File: config.mk
export PLATFORM = asap7
export DESIGN_NAME = pipe_stage_skid_flat
export DESIGN_NICKNAME = d
export VERILOG_FILES = /design/src/rtl/pipe_stage_skid_if.sv /design/src/rtl/pipe_stage_skid.sv /design/src/flat_wrapper.sv
export SDC_FILE = /design/constraint.sdc
export NUM_CORES = 1
export LEC_CHECK = 0
export ABC_AREA = 1
export BUFFER_PORTS_ARGS = -buffer_cell BUFx2_ASAP7_75t_R
export CORE_UTILIZATION = 52
export CORNER = BC
export DETAILED_ROUTE_END_ITERATION = 12
export PLACE_DENSITY = 0.79
export SETUP_SLACK_MARGIN = 50.0
export SKIP_LAST_GASP = 1
export SLEW_MARGIN = 0
export SYNTH_ARGS = -nofsm -noshare
export SYNTH_HDL_FRONTEND = slang
export SYNTH_SLANG_ARGS = --single-unit
File: constraint.sdc
# times in ps, capacitances in fF
create_clock -name clk -period 220 [get_ports clk]
set_clock_uncertainty 20 [all_clocks]
set_input_delay 44 -clock clk [delete_from_list [all_inputs] [get_ports clk]]
set_output_delay 44 -clock clk [all_outputs]
set_load 0.5 [all_outputs]
File: src/rtl/pipe_stage_skid_if.sv
// Valid/ready pipeline channel carrying payload words, write-register address and control bits.
interface pipe_stage_skid_if #(
   parameter int unsigned DATA_W = 32,
   parameter int unsigned DATA_N = 3,
   parameter int unsigned ADDR_W = 5,
   parameter int unsigned CTRL_W = 2
);
   localparam int unsigned PAY_W = DATA_W * DATA_N;

   logic              valid;
   logic              ready;
   logic [PAY_W-1:0]  data;
   logic [ADDR_W-1:0] addr;
   logic [CTRL_W-1:0] ctrl;

   modport master (output valid, output data, output addr, output ctrl, input ready);
   modport slave  (input valid, input data, input addr, input ctrl, output ready);
endinterface

File: src/rtl/pipe_stage_skid.sv
// Pipeline stage register with valid/ready handshake, flush, saturating stall counter and
// an optional 2-entry skid buffer that breaks the out_ready -> in_ready combinational path.
module pipe_stage_skid #(
   parameter int unsigned DATA_W  = 32,
   parameter int unsigned DATA_N  = 3,
   parameter int unsigned ADDR_W  = 5,
   parameter int unsigned CTRL_W  = 2,
   parameter int unsigned SKID    = 1,
   parameter int unsigned STALL_W = 16
) (
   input  logic               clk,
   input  logic               reset,
   input  logic               flush,
   pipe_stage_skid_if.slave   up,
   pipe_stage_skid_if.master  dn,
   output logic [STALL_W-1:0] stall_cnt
);
   localparam int unsigned PAY_W = DATA_W * DATA_N;

   typedef struct packed {
      logic [PAY_W-1:0]  data;
      logic [ADDR_W-1:0] addr;
      logic [CTRL_W-1:0] ctrl;
   } entry_t;

   typedef enum logic [1:0] {
      EMPTY = 2'd0,
      ONE   = 2'd1,
      FULL  = 2'd2
   } state_t;

   state_t             state_q, state_d;
   entry_t             main_q, main_d;
   entry_t             skid_q, skid_d;
   entry_t             in_entry;
   logic [STALL_W-1:0] stall_q;
   logic               in_ready_c;
   logic               out_valid_c;
   logic               in_xfer_c;
   logic               out_xfer_c;

   assign in_entry    = '{data: up.data, addr: up.addr, ctrl: up.ctrl};
   assign out_valid_c = (state_q != EMPTY);

   // Skid mode decodes in_ready from state only; register mode passes out_ready through.
   if (SKID != 0) begin : g_skid_ready
      assign in_ready_c = ~reset & (state_q != FULL);
   end else begin : g_reg_ready
      assign in_ready_c = ~reset & (~out_valid_c | dn.ready);
   end

   assign in_xfer_c  = up.valid & in_ready_c;
   assign out_xfer_c = out_valid_c & dn.ready;

   // Next-state and entry steering; ctrl is cleared whenever the stage goes empty.
   always_comb begin
      state_d = state_q;
      main_d  = main_q;
      skid_d  = skid_q;
      if (flush) begin
         state_d     = EMPTY;
         main_d.ctrl = '0;
      end else begin
         case (state_q)
            EMPTY: begin
               if (in_xfer_c) begin
                  main_d  = in_entry;
                  state_d = ONE;
               end
            end
            ONE: begin
               if (in_xfer_c && out_xfer_c) begin
                  main_d = in_entry;
               end else if ((SKID != 0) && in_xfer_c) begin
                  skid_d  = in_entry;
                  state_d = FULL;
               end else if (out_xfer_c) begin
                  main_d.ctrl = '0;
                  state_d     = EMPTY;
               end
            end
            FULL: begin
               if (out_xfer_c) begin
                  main_d  = skid_q;
                  state_d = ONE;
               end
            end
            default: begin
               state_d     = EMPTY;
               main_d.ctrl = '0;
            end
         endcase
      end
   end

   always_ff @(posedge clk) begin
      if (reset) begin
         state_q <= EMPTY;
         main_q  <= '0;
         skid_q  <= '0;
      end else begin
         state_q <= state_d;
         main_q  <= main_d;
         skid_q  <= skid_d;
      end
   end

   // Counts cycles the head is offered but not taken; holds at all-ones.
   always_ff @(posedge clk) begin
      if (reset) begin
         stall_q <= '0;
      end else if (out_valid_c && !dn.ready && (stall_q != {STALL_W{1'b1}})) begin
         stall_q <= stall_q + STALL_W'(1);
      end
   end

   assign up.ready  = in_ready_c;
   assign dn.valid  = out_valid_c;
   assign dn.data   = main_q.data;
   assign dn.addr   = main_q.addr;
   assign dn.ctrl   = main_q.ctrl;
   assign stall_cnt = stall_q;
endmodule
File: src/flat_wrapper.sv
// flat-port wrapper written by rule: the top's interface ports become plain ports
module pipe_stage_skid_flat 
#(
   parameter int unsigned DATA_W  = 32,
   parameter int unsigned DATA_N  = 3,
   parameter int unsigned ADDR_W  = 5,
   parameter int unsigned CTRL_W  = 2,
   parameter int unsigned SKID    = 1,
   parameter int unsigned STALL_W = 16
)
  (clk, reset, flush, stall_cnt, up_valid, up_data, up_addr, up_ctrl, up_ready, dn_valid, dn_data, dn_addr, dn_ctrl, dn_ready);
  pipe_stage_skid_if #(.DATA_W(DATA_W), .DATA_N(DATA_N), .ADDR_W(ADDR_W), .CTRL_W(CTRL_W)) up_i ();
  pipe_stage_skid_if #(.DATA_W(DATA_W), .DATA_N(DATA_N), .ADDR_W(ADDR_W), .CTRL_W(CTRL_W)) dn_i ();
  input  logic clk;
  input  logic reset;
  input  logic flush;
  output logic [STALL_W-1:0] stall_cnt;
  input wire logic [$bits(up_i.valid)-1:0] up_valid;
  input wire logic [$bits(up_i.data)-1:0] up_data;
  input wire logic [$bits(up_i.addr)-1:0] up_addr;
  input wire logic [$bits(up_i.ctrl)-1:0] up_ctrl;
  output wire logic [$bits(up_i.ready)-1:0] up_ready;
  output wire logic [$bits(dn_i.valid)-1:0] dn_valid;
  output wire logic [$bits(dn_i.data)-1:0] dn_data;
  output wire logic [$bits(dn_i.addr)-1:0] dn_addr;
  output wire logic [$bits(dn_i.ctrl)-1:0] dn_ctrl;
  input wire logic [$bits(dn_i.ready)-1:0] dn_ready;
  assign up_i.valid = up_valid;
  assign up_i.data = up_data;
  assign up_i.addr = up_addr;
  assign up_i.ctrl = up_ctrl;
  assign up_ready = up_i.ready;
  assign dn_valid = dn_i.valid;
  assign dn_data = dn_i.data;
  assign dn_addr = dn_i.addr;
  assign dn_ctrl = dn_i.ctrl;
  assign dn_i.ready = dn_ready;
  pipe_stage_skid #(.DATA_W(DATA_W), .DATA_N(DATA_N), .ADDR_W(ADDR_W), .CTRL_W(CTRL_W), .SKID(SKID), .STALL_W(STALL_W)) u_core (.clk(clk), .reset(reset), .flush(flush), .up(up_i), .dn(dn_i), .stall_cnt(stall_cnt));
endmodule
==> run_results.csv, run 1 <==
group,metric,value,unit
die,core.rowCount,66,
detailed_routing,drtPass1Iterations,4,
yosys,synth_fa_ha_area_share,0,%
yosys,synth_xor_area_share,0.4804,%
detailed_routing,route.m3.wl,3125,um
worst_setup_path,cp_max_fo,6,
detailed_routing,via_per_inst,7.086,
detailed_routing,wl_m4,526,um
clock_tree,htree_levels,1,
clock_tree,cts_root_buf,"BUFx4",
status,failed_checks,"negative setup slack",
global_routing,grt_overflow,0,
worst_hold_path,hp-start,"flush",
placed_design,dp_hpwl,2403,um
worst_hold_path,hp-class,"primary input to register",
clock_tree,cts_tree,"built",
worst_setup_path,startpoint,"u_core.state_q[1]",
cells_and_area,fin_cells,2208,
sta,worst_slew_pin_slew,139.1,ps
yosys,synth-main-ff-cell,"DFFHQNx1",
sta,min_period,246.8,ps
yosys,yosys.area_share.simple,30.38,%
placed_design,gp_congestion,0.5387,
sta,finalHoldWorstSlack,2.938,ps
clock_tree,clock-sinks,224,
yosys,synthDistinctLibCells,23,
yosys,netlist_top_cells_area,"DFFHQNx1 (39%), NAND2x1 (12%), NAND3x1 (9.9%)",
sta,slew_headroom,56.53,%
worst_setup_path,start_kind,"register",
detailed_routing,detail-route-antenna-nets,0,
die,pin_count,229,
sta,setup_ws,-26.81,ps
placed_design,pre_cts_ws,-5.985,ps
yosys,synth_compound_area_share,21.77,%
yosys,synth_top_cell_by_area,"DFFHQNx1",
worst_setup_path,reg2reg_depth,11,
sta,slew_violations,0,
global_routing,grt_pass1_vias,14421,
yosys,synth_cells,1288,
die,fp.dieH,19.92,um
detailed_routing,num_vias,15646,
detailed_routing,drcViolationCount,0,
global_routing,grt_pass1_wl,7477,um
worst_setup_path,crit_end,"u_core.dn.data[1]",
die,core_region_area,318.5,um^2
global_routing,busiest_layer,"M3",
yosys,synth_comb_area_leader,"simple AND/OR/NAND/NOR gates",
yosys,syn_area,166.9,um^2
yosys,synth_nets,1396,
global_routing,grtUsagem2,29.96,%
placed_design,dp_cells,1638,
flow_run,maxCapViolations,0,
yosys,async_flop_share,0,%
clock_tree,cts_buffer_depth,3,
worst_setup_path,crit_arrival,284,ps
status,status,"finished, violations left",
worst_setup_path,reg2reg_from,"u_core.state_q[1]",
die,start_util,52.41,%
worst_setup_path,setup.worst_path.class,"register to register",
clock_tree,clk_pin_slew_worst_paths,13,ps
clock_tree,cts_buffers,26,
cells_and_area,drive_above_1_share,65.17,%
yosys,ys_top_cells_by_count,"NAND2x1 (231), DFFHQNx1 (224), INVx1 (131), NOR2x1 (131), AOI21x1 (115)",
sta,hold_viol,0,
sta,setup_viol,206,
worst_setup_path,r2r_slack,-27,ps
detailed_routing,wl_m2,1671,um
placed_design,portBuffers,228,
cells_and_area,n_antenna_cell,0,
global_routing,grtUsageTotal,14.82,%
detailed_routing,routed_wl,5633,um
global_routing,use_m3,34.62,%
sta,timing.fmax,4052,MHz
yosys,synth_top_cell_area_share,39.13,%
die,die-width,19.92,um
die,die-area,396.6,um^2
sta,fin_crit_sh,112.2,%
power_and_ir_drop,p_leak,213.9,nW
detailed_routing,wire_per_inst,2.551,um
global_routing,grt_max_degree,81,
yosys,synth-seq-cells,224,
worst_setup_path,crit_required,257,ps
power_and_ir_drop,powerDensity,13420,nW/um^2
detailed_routing,drt_iter0_drc,249,
yosys,ys_warn_count,1,
power_and_ir_drop,vdd_drop_max,4.784,mV
yosys,synth_most_common_cell,"NAND2x1",
yosys,synth_seq_area_share,39.13,%
sta,rsz0062_at_grt,"true",
worst_setup_path,timing.rr.end,"u_core.dn.data[1]",
yosys,syn_avg_cell_area,0.1296,um^2
clock_tree,insertion_delay,74,ps
cells_and_area,nets,2164,
cells_and_area,area_growth,63.14,%
global_routing,grtUsagem4,2.416,%
worst_hold_path,worstHoldPathCells,6,
worst_setup_path,end_kind,"register",
-- sequential cells by signal, summed over array words and instances, names as in the netlist --
register	cells
u_core.dn.data	96
u_core.state_q	2
u_core.dn.addr	5
u_core.dn.ctrl	2
u_core.stall_cnt	16
u_core.skid_q	103
-- layout make-up --
| cell class | instances | area (um^2) |
|---|---|---|
| Multi-Input combinational cell | 830 | 106.5 |
| Timing Repair Buffer | 842 | 82.92 |
| Sequential cell | 224 | 65.35 |
| Fill cell | 942 | 46.19 |
| Inverter | 132 | 7.232 |
| Clock buffer | 48 | 6.459 |
| Tap cell | 132 | 3.849 |
-- power by group --
group	switching [mW]	internal (mW)	total, mW
combinational	0.362	0.401	0.763
clock	0.582	0.701	1.28
sequential	0.0211	1.59	1.61
total	0.966	2.69	3.65
-- routing by layer --
layer	part of all wire (%)	up-vias
M1	-	5689
M2	30	8460
M3	55	1215
M4	9.3	282
M5	5.5	0
M6	0	0
M7	0	-
-- metrics by stage --
| stage | power, mW | instance area, um^2 | setup TNS, ps | util [%] |
|---|---|---|---|---|
| 2_1_floorplan | 1.913 | 168.5 | -510.7 | - |
| 3_3_place_gp | 2.039 | 190.6 | -206.9 | 59.85 |
| 3_5_place_dp | 2.041 | 190.6 | -467.4 | 59.85 |
| 4_1_cts | 3.515 | 254.2 | -2024 | 79.82 |
| 5_1_grt | 3.711 | 272.3 | -4661 | 85.50 |
| 6_report | 3.655 | 272.3 | -3882 | 85.50 |
-- critical path, cell delays in order (launching register included) --
cell and delay [ps]:
DFFHQNx2 54, BUFx3 20, INVx2 7, NAND2x2 12, NOR2x2 14, NOR3x2 14, NAND2x2 17, BUFx3 17
BUFx6f 14, BUFx12f 16, NAND2x2 7, AOI21x1 8
-- kinds of logic (layout without fill, tap and decap cells) --
| logic type | count (synthesis) | in the layout |
|---|---|---|
| AO/OA/AOI/OAI | 337 | 337 |
| XOR/XNOR | 5 | 5 |
| buffers and inverters | 234 | 1022 |
| flip-flops | 224 | 224 |
| AND/OR/NAND/NOR | 488 | 488 |
-- worst min-delay path by stage --
stage                           end
2_1_floorplan  u_core.stall_cnt[11]
3_3_place_gp   u_core.stall_cnt[11]
3_5_place_dp   u_core.stall_cnt[11]
4_1_cts           u_core.state_q[0]
5_1_grt           u_core.dn.ctrl[1]
6_report          u_core.dn.ctrl[1]
-- cell usage in the layout, fill, tap and decap left out, types with 10 or more instances in the layout --
cell type  instances
OA211x2          105
AOI21x1          115
INVx2             98
NAND2x2          172
BUFx3            295
BUFx12f           70
BUFx2            432
INVx1             33
NAND3x2           60
BUFx6f            42
NAND3x1           43
AO21x1           104
NOR2x2            10
OAI21x1           12
BUFx4f            20
BUFx8             24
NAND2x1           61
DFFHQNx1         222
NOR2x1           123
-- timing repair --
action / CTS / global route
setup buffers: 64 / 100
pin swaps: 121 / 55
gates cloned: 45 / 1
hold buffers: 312 / 0
gates resized for setup: 403 / 268
setup endpoints to repair: 344 / 344
hold endpoints to repair: 207 / 0
No activity file was read; power rests on OpenSTA's default activity.
==> run 2: changes to the inputs <==
--- a/config.mk
+++ b/config.mk
@@ -12,7 +12,6 @@
 export DETAILED_ROUTE_END_ITERATION = 12
 export PLACE_DENSITY = 0.79
 export SETUP_SLACK_MARGIN = 50.0
-export SKIP_LAST_GASP = 1
 export SLEW_MARGIN = 0
 export SYNTH_ARGS = -nofsm -noshare
 export SYNTH_HDL_FRONTEND = slang
==> run_results.csv, run 2 (synthesis gave the netlist of run 1 again) <==
group,metric,value,unit
sta,setup_ws,-29.29,ps
cells_and_area,multiInputGateArea,106.0,um^2
worst_setup_path,cpMaxStageDelayCell,"DFFHQNx2",
die,die-area,396.6,um^2
cells_and_area,final_cell_mix,"BUFx2 (433), BUFx3 (296), DFFHQNx1 (222), NAND2x2 (159), NOR2x1 (123)",
power_and_ir_drop,p_leak,213.3,nW
sta,finalHoldWorstSlack,3.320,ps
detailed_routing,route.m3.wl,3103,um
detailed_routing,drcViolationCount,0,
placed_design,placed_area,190.6,um^2
sta,slew_headroom,54.92,%
sta,setup_viol,206,
cells_and_area,drive_above_1_share,64.36,%
global_routing,grtUsageTotal,14.73,%
clock_tree,clk_pin_slew_worst_paths,13,ps
global_routing,grt_max_degree,81,
worst_setup_path,setup.worst_path.class,"register to register",
placed_design,dp_cells,1638,
worst_setup_path,crit_arrival,295,ps
die,core.rowCount,66,
clock_tree,cts_buffer_depth,3,
sta,fin_crit_sh,113.3,%
worst_setup_path,crit_buf_inv,4,
sta,slew_violations,0,
worst_setup_path,path_depth,9,
worst_setup_path,cp_max_fo,40,
cells_and_area,fillers,987,
sta,worst_slew_pin_slew,144.3,ps
clock_tree,clock-sinks,224,
global_routing,grt_pass1_vias,14386,
worst_setup_path,critical_path.top_delay_family,"buffers and inverters",
worst_setup_path,crit_top_cell,"BUFx3",
cells_and_area,nets,2167,
detailed_routing,wire_per_inst,2.513,um
clock_tree,cts_root_buf,"BUFx4",
detailed_routing,drt_iter0_drc,284,
detailed_routing,wl_m2,1660,um
cells_and_area,stdcell_area,271.7,um^2
placed_design,dp_hpwl,2403,um
sta,min_period,249.3,ps
detailed_routing,wl_m4,507,um
worst_setup_path,startpoint,"u_core.state_q[1]",
detailed_routing,detail-route-antenna-nets,0,
cells_and_area,fin_cells,2211,
placed_design,portBuffers,228,
worst_setup_path,end_kind,"register",
detailed_routing,drtPass1Iterations,6,
status,status,"finished, violations left",
worst_setup_path,reg2reg_from,"u_core.state_q[1]",
clock_tree,cts_buffers,26,
cells_and_area,largest-register,"u_core.skid_q",
die,start_util,52.41,%
worst_setup_path,crit_required,266,ps
sta,hold_viol,0,
sta,tns,-3787,ps
die,fp.dieH,19.92,um
cells_and_area,largest_register_ffs,103,
cells_and_area,final_common_cell,"BUFx2",
cells_and_area,area_growth,62.74,%
detailed_routing,num_vias,15426,
cells_and_area,regArea,65.35,um^2
worst_hold_path,worstHoldPathCells,6,
global_routing,grt_overflow,0,
global_routing,grt_pass1_wl,7438,um
power_and_ir_drop,vdd_drop_max,4.842,mV
die,core_region_area,318.5,um^2
cells_and_area,n_antenna_cell,0,
die,pin_count,229,
clock_tree,insertion_delay,75,ps
flow_run,maxCapViolations,0,
sta,rsz0062_at_grt,"true",
detailed_routing,routed_wl,5556,um
status,failed_checks,"negative setup slack",
worst_hold_path,hp-start,"flush",
die,die-width,19.92,um
detailed_routing,via_per_inst,6.977,
worst_setup_path,cp_slowest_stage_delay,52,ps
sta,timing.fmax,4011,MHz
worst_setup_path,worstPathCellList,"BUFx3, INVx2, NAND2x2, BUFx3, BUFx10, NOR2x1, AO21x1, NAND3x2, AOI21x1",
worst_setup_path,reg2reg_depth,9,
worst_hold_path,hp-class,"primary input to register",
worst_setup_path,start_kind,"register",
placed_design,gp_congestion,0.5387,
power_and_ir_drop,powerDensity,13420,nW/um^2
clock_tree,cts_tree,"built",
clock_tree,htree_levels,1,
[run 2: cell types whose count changed in the layout (fill, tap and decap cells not counted), sizes merged]
cell  previous run  this run
BUF            890       893
[run 2: layer usage]
metal | up-vias | track usage (%) | share of wire [%]
M7 | - | 0 | 0
M1 | 5692 | - | -
M5 | 0 | 4.094 | 5.1
M4 | 264 | 2.366 | 9.1
M6 | 0 | 0 | 0
M2 | 8355 | 30.15 | 30
M3 | 1115 | 34.15 | 56
[run 2: worst register-to-register path, stage by stage (launching register included)]
cell and delay [ps]:
DFFHQNx2 52, BUFx3 19, INVx2 7, NAND2x2 17, BUFx3 21, BUFx10 22, NOR2x1 35, AO21x1 24
NAND3x2 16, AOI21x1 9
[run 2: timing repair]
| action | CTS | global route |
|---|---|---|
| setup endpoints to repair | 344 | 344 |
| cloned | 45 | 1 |
| setup buffers | 64 | 103 |
| hold buffers | 312 | 0 |
| pin swaps | 122 | 67 |
| endpoints found under the hold margin | 207 | 0 |
| resized for setup | 414 | 238 |
[run 2: worst paths after layout]
check / to / slack, ps
min reg2reg: u_core.dn.data[37] / 28
min: u_core.dn.ctrl[0] / 3
max: u_core.dn.data[39] / -29
max reg2reg: u_core.dn.data[39] / -29
[run 2: area by class of cell]
type | instances | share of cell area (%)
multi-input combinational | 830 | 39.03
timing repair buffer | 845 | 30.50
sequential | 224 | 24.06
inverter | 132 | 2.625
clock buffer | 48 | 2.378
tap | 132 | 1.417
[run 2: report_power, final]
part           switching [mW]  internal (mW)
clock network           0.579          0.701
registers              0.0205           1.59
logic                   0.361          0.398
[run 2: metrics by stage]
step           util (%)  total power, mW  setup WS, ps
6_report          85.29            3.646        -29.29
5_1_grt           85.29            3.707        -31.60
4_1_cts           80.05            3.520        -20.87
3_5_place_dp      59.85            2.041        -5.985
3_3_place_gp      59.85            2.039        -3.771
2_1_floorplan         -            1.913        -4.700
==> run 3: changes to the inputs <==
--- a/config.mk
+++ b/config.mk
@@ -10,7 +10,7 @@
 export CORE_UTILIZATION = 52
 export CORNER = BC
 export DETAILED_ROUTE_END_ITERATION = 12
-export PLACE_DENSITY = 0.79
+export PLACE_DENSITY = 0.76
 export SETUP_SLACK_MARGIN = 50.0
 export SLEW_MARGIN = 0
 export SYNTH_ARGS = -nofsm -noshare
==> constraint.sdc (replaced) <==
# times in ps, capacitances in fF
create_clock -name clk -period 265 [get_ports clk]
set_clock_uncertainty 20 [all_clocks]
set_input_delay 53 -clock clk [delete_from_list [all_inputs] [get_ports clk]]
set_output_delay 53 -clock clk [all_outputs]
set_load 0.5 [all_outputs]
==> run_results.csv, run 3 (synthesis gave the netlist of run 1 again) <==
group,metric,value,unit
die,pin_count,229,
worst_hold_path,worstHoldPathCells,5,
cells_and_area,multiInputGateArea,99.81,um^2
power_and_ir_drop,vdd_drop_max,5.153,mV
clock_tree,insertion_delay,72,ps
cells_and_area,largest-register,"u_core.skid_q",
cells_and_area,largest_register_ffs,103,
sta,worst_slew_pin_slew,171.3,ps
global_routing,use_m3,28.07,%
sta,slew_headroom,46.45,%
clock_tree,cts_buffers,27,
detailed_routing,route.m3.wl,2404,um
global_routing,grtUsageTotal,12.90,%
worst_setup_path,start_kind,"register",
cells_and_area,nets,1972,
clock_tree,cts_buffer_depth,3,
global_routing,grtUsagem4,2.665,%
cells_and_area,fin_util,78.16,%
cells_and_area,fillers,1202,
detailed_routing,drtPass1Iterations,4,
die,die-area,396.6,um^2
worst_setup_path,reg2reg_depth,9,
detailed_routing,wire_per_inst,2.298,um
placed_design,dp_hpwl,2276,um
die,core.rowCount,66,
detailed_routing,detail-route-antenna-nets,0,
detailed_routing,wl_m4,494,um
die,die-width,19.92,um
clock_tree,cts_root_buf,"BUFx4",
power_and_ir_drop,powerDensity,11860,nW/um^2
sta,slew_violations,0,
placed_design,portBuffers,228,
clock_tree,clock-sinks,224,
global_routing,busiest_layer,"M2",
global_routing,grtUsagem2,28.19,%
worst_setup_path,crit_required,310,ps
worst_setup_path,end_kind,"register",
flow_run,maxCapViolations,0,
sta,rsz0062_at_grt,"true",
sta,tns,0,ps
clock_tree,clk_pin_slew_worst_paths,13,ps
worst_setup_path,crit_arrival,294,ps
global_routing,grt_pass1_wl,6600,um
worst_setup_path,cp_max_fo,44,
detailed_routing,num_vias,14050,
cells_and_area,drive_above_1_share,58.55,%
sta,timing.fmax,4007,MHz
global_routing,grt_max_degree,72,
die,fp.dieH,19.92,um
detailed_routing,drcViolationCount,0,
cells_and_area,final_common_cell,"BUFx2",
global_routing,grt_overflow,0,
detailed_routing,wl_m2,1530,um
sta,hold_viol,0,
cells_and_area,final_cell_mix,"BUFx2 (419), DFFHQNx1 (221), NAND2x2 (161), NOR2x1 (125)",
sta,fin_crit_sh,94.18,%
die,core_region_area,318.5,um^2
global_routing,grt_pass1_vias,13207,
cells_and_area,regArea,65.36,um^2
detailed_routing,drt_iter0_drc,273,
worst_hold_path,hp-class,"primary input to register",
detailed_routing,via_per_inst,6.969,
placed_design,gp_congestion,0.5555,
clock_tree,htree_levels,1,
status,status,"finished clean",
sta,setup_viol,0,
sta,min_period,249.6,ps
clock_tree,cts_tree,"built",
cells_and_area,n_antenna_cell,0,
worst_setup_path,setup.worst_path.class,"register to register",
die,start_util,52.41,%
detailed_routing,routed_wl,4633,um
cells_and_area,area_growth,49.14,%
power_and_ir_drop,p_leak,195.7,nW
[run 3: cell count changes in the layout (fill, tap and decap cells not counted), moves of 5 or more]
cell     delta
BUFx2      -14
BUFx6f     -14
NAND3x2    -47
AO21x2      +5
NAND3x1    +47
AO21x1      -5
BUFx3     -181
BUFx4f      +9
[run 3: worst paths after layout]
path / start / to / slack [ps]
max reg2reg: u_core.state_q[1] / u_core.dn.data[22] / 15
min reg2reg: u_core.dn.data[60] / u_core.dn.data[60] / 25
min: up_data[64] / u_core.dn.data[64] / 4
max: u_core.state_q[1] / u_core.dn.data[22] / 15
[run 3: what timing repair did]
item / CTS / global route
hold buffers: 209 / 0
setup buffers: 54 / 58
gates resized for setup: 330 / 222
endpoints found under the hold margin: 206 / 0
endpoints found under the setup margin: 232 / 316
cloned: 47 / 14
pin swaps: 21 / 46
[run 3: final cells by class]
type | count | area share (%)
inverters | 132 | 2.881
clock buffers | 48 | 2.747
clock inverters | 1 | 0.02928
well taps | 132 | 1.546
repair buffers | 649 | 26.45
flip-flops and latches | 224 | 26.25
multi-input cells | 830 | 40.09
[run 3: layer usage]
| layer | share of wire (%) | up-vias |
|---|---|---|
| M6 | 0 | 0 |
| M5 | 4.4 | 0 |
| M4 | 11 | 209 |
| M3 | 52 | 964 |
| M2 | 33 | 7532 |
| M1 | - | 5345 |
| M7 | 0 | - |
[run 3: power breakdown]
group	switching, mW	internal (mW)	total, mW
clock network	0.480	0.625	1.11
registers	0.0156	1.32	1.33
logic	0.256	0.256	0.513
total	0.752	2.20	2.95
[run 3: per-stage QoR]
| stage | worst slack, ps | hold WS (ps) | power, mW | instance area (um^2) | std cells |
|---|---|---|---|---|---|
| after floorplan | 40.30 | 15.15 | 1.588 | 168.5 | 1288 |
| after global placement | 14.29 | 16.20 | 1.674 | 184.8 | 1585 |
| after detailed placement | 10.28 | 16.26 | 1.675 | 184.8 | 1585 |
| after CTS | 24.39 | 2.335 | 2.897 | 233.1 | 1944 |
| after global routing | 13.47 | 1.418 | 3.014 | 249.0 | 2016 |
| final | 15.41 | 4.238 | 2.952 | 249.0 | 2016 |
[run 3: critical path, stage by stage, from the launching register on]
cell and delay (ps):
DFFHQNx2 55, BUFx3 20, INVx3 5, NAND2x2 12, BUFx6f 20, BUFx16f 19, NOR2x1 15, AO21x1 24
NAND3x2 16, AOI21x1 9
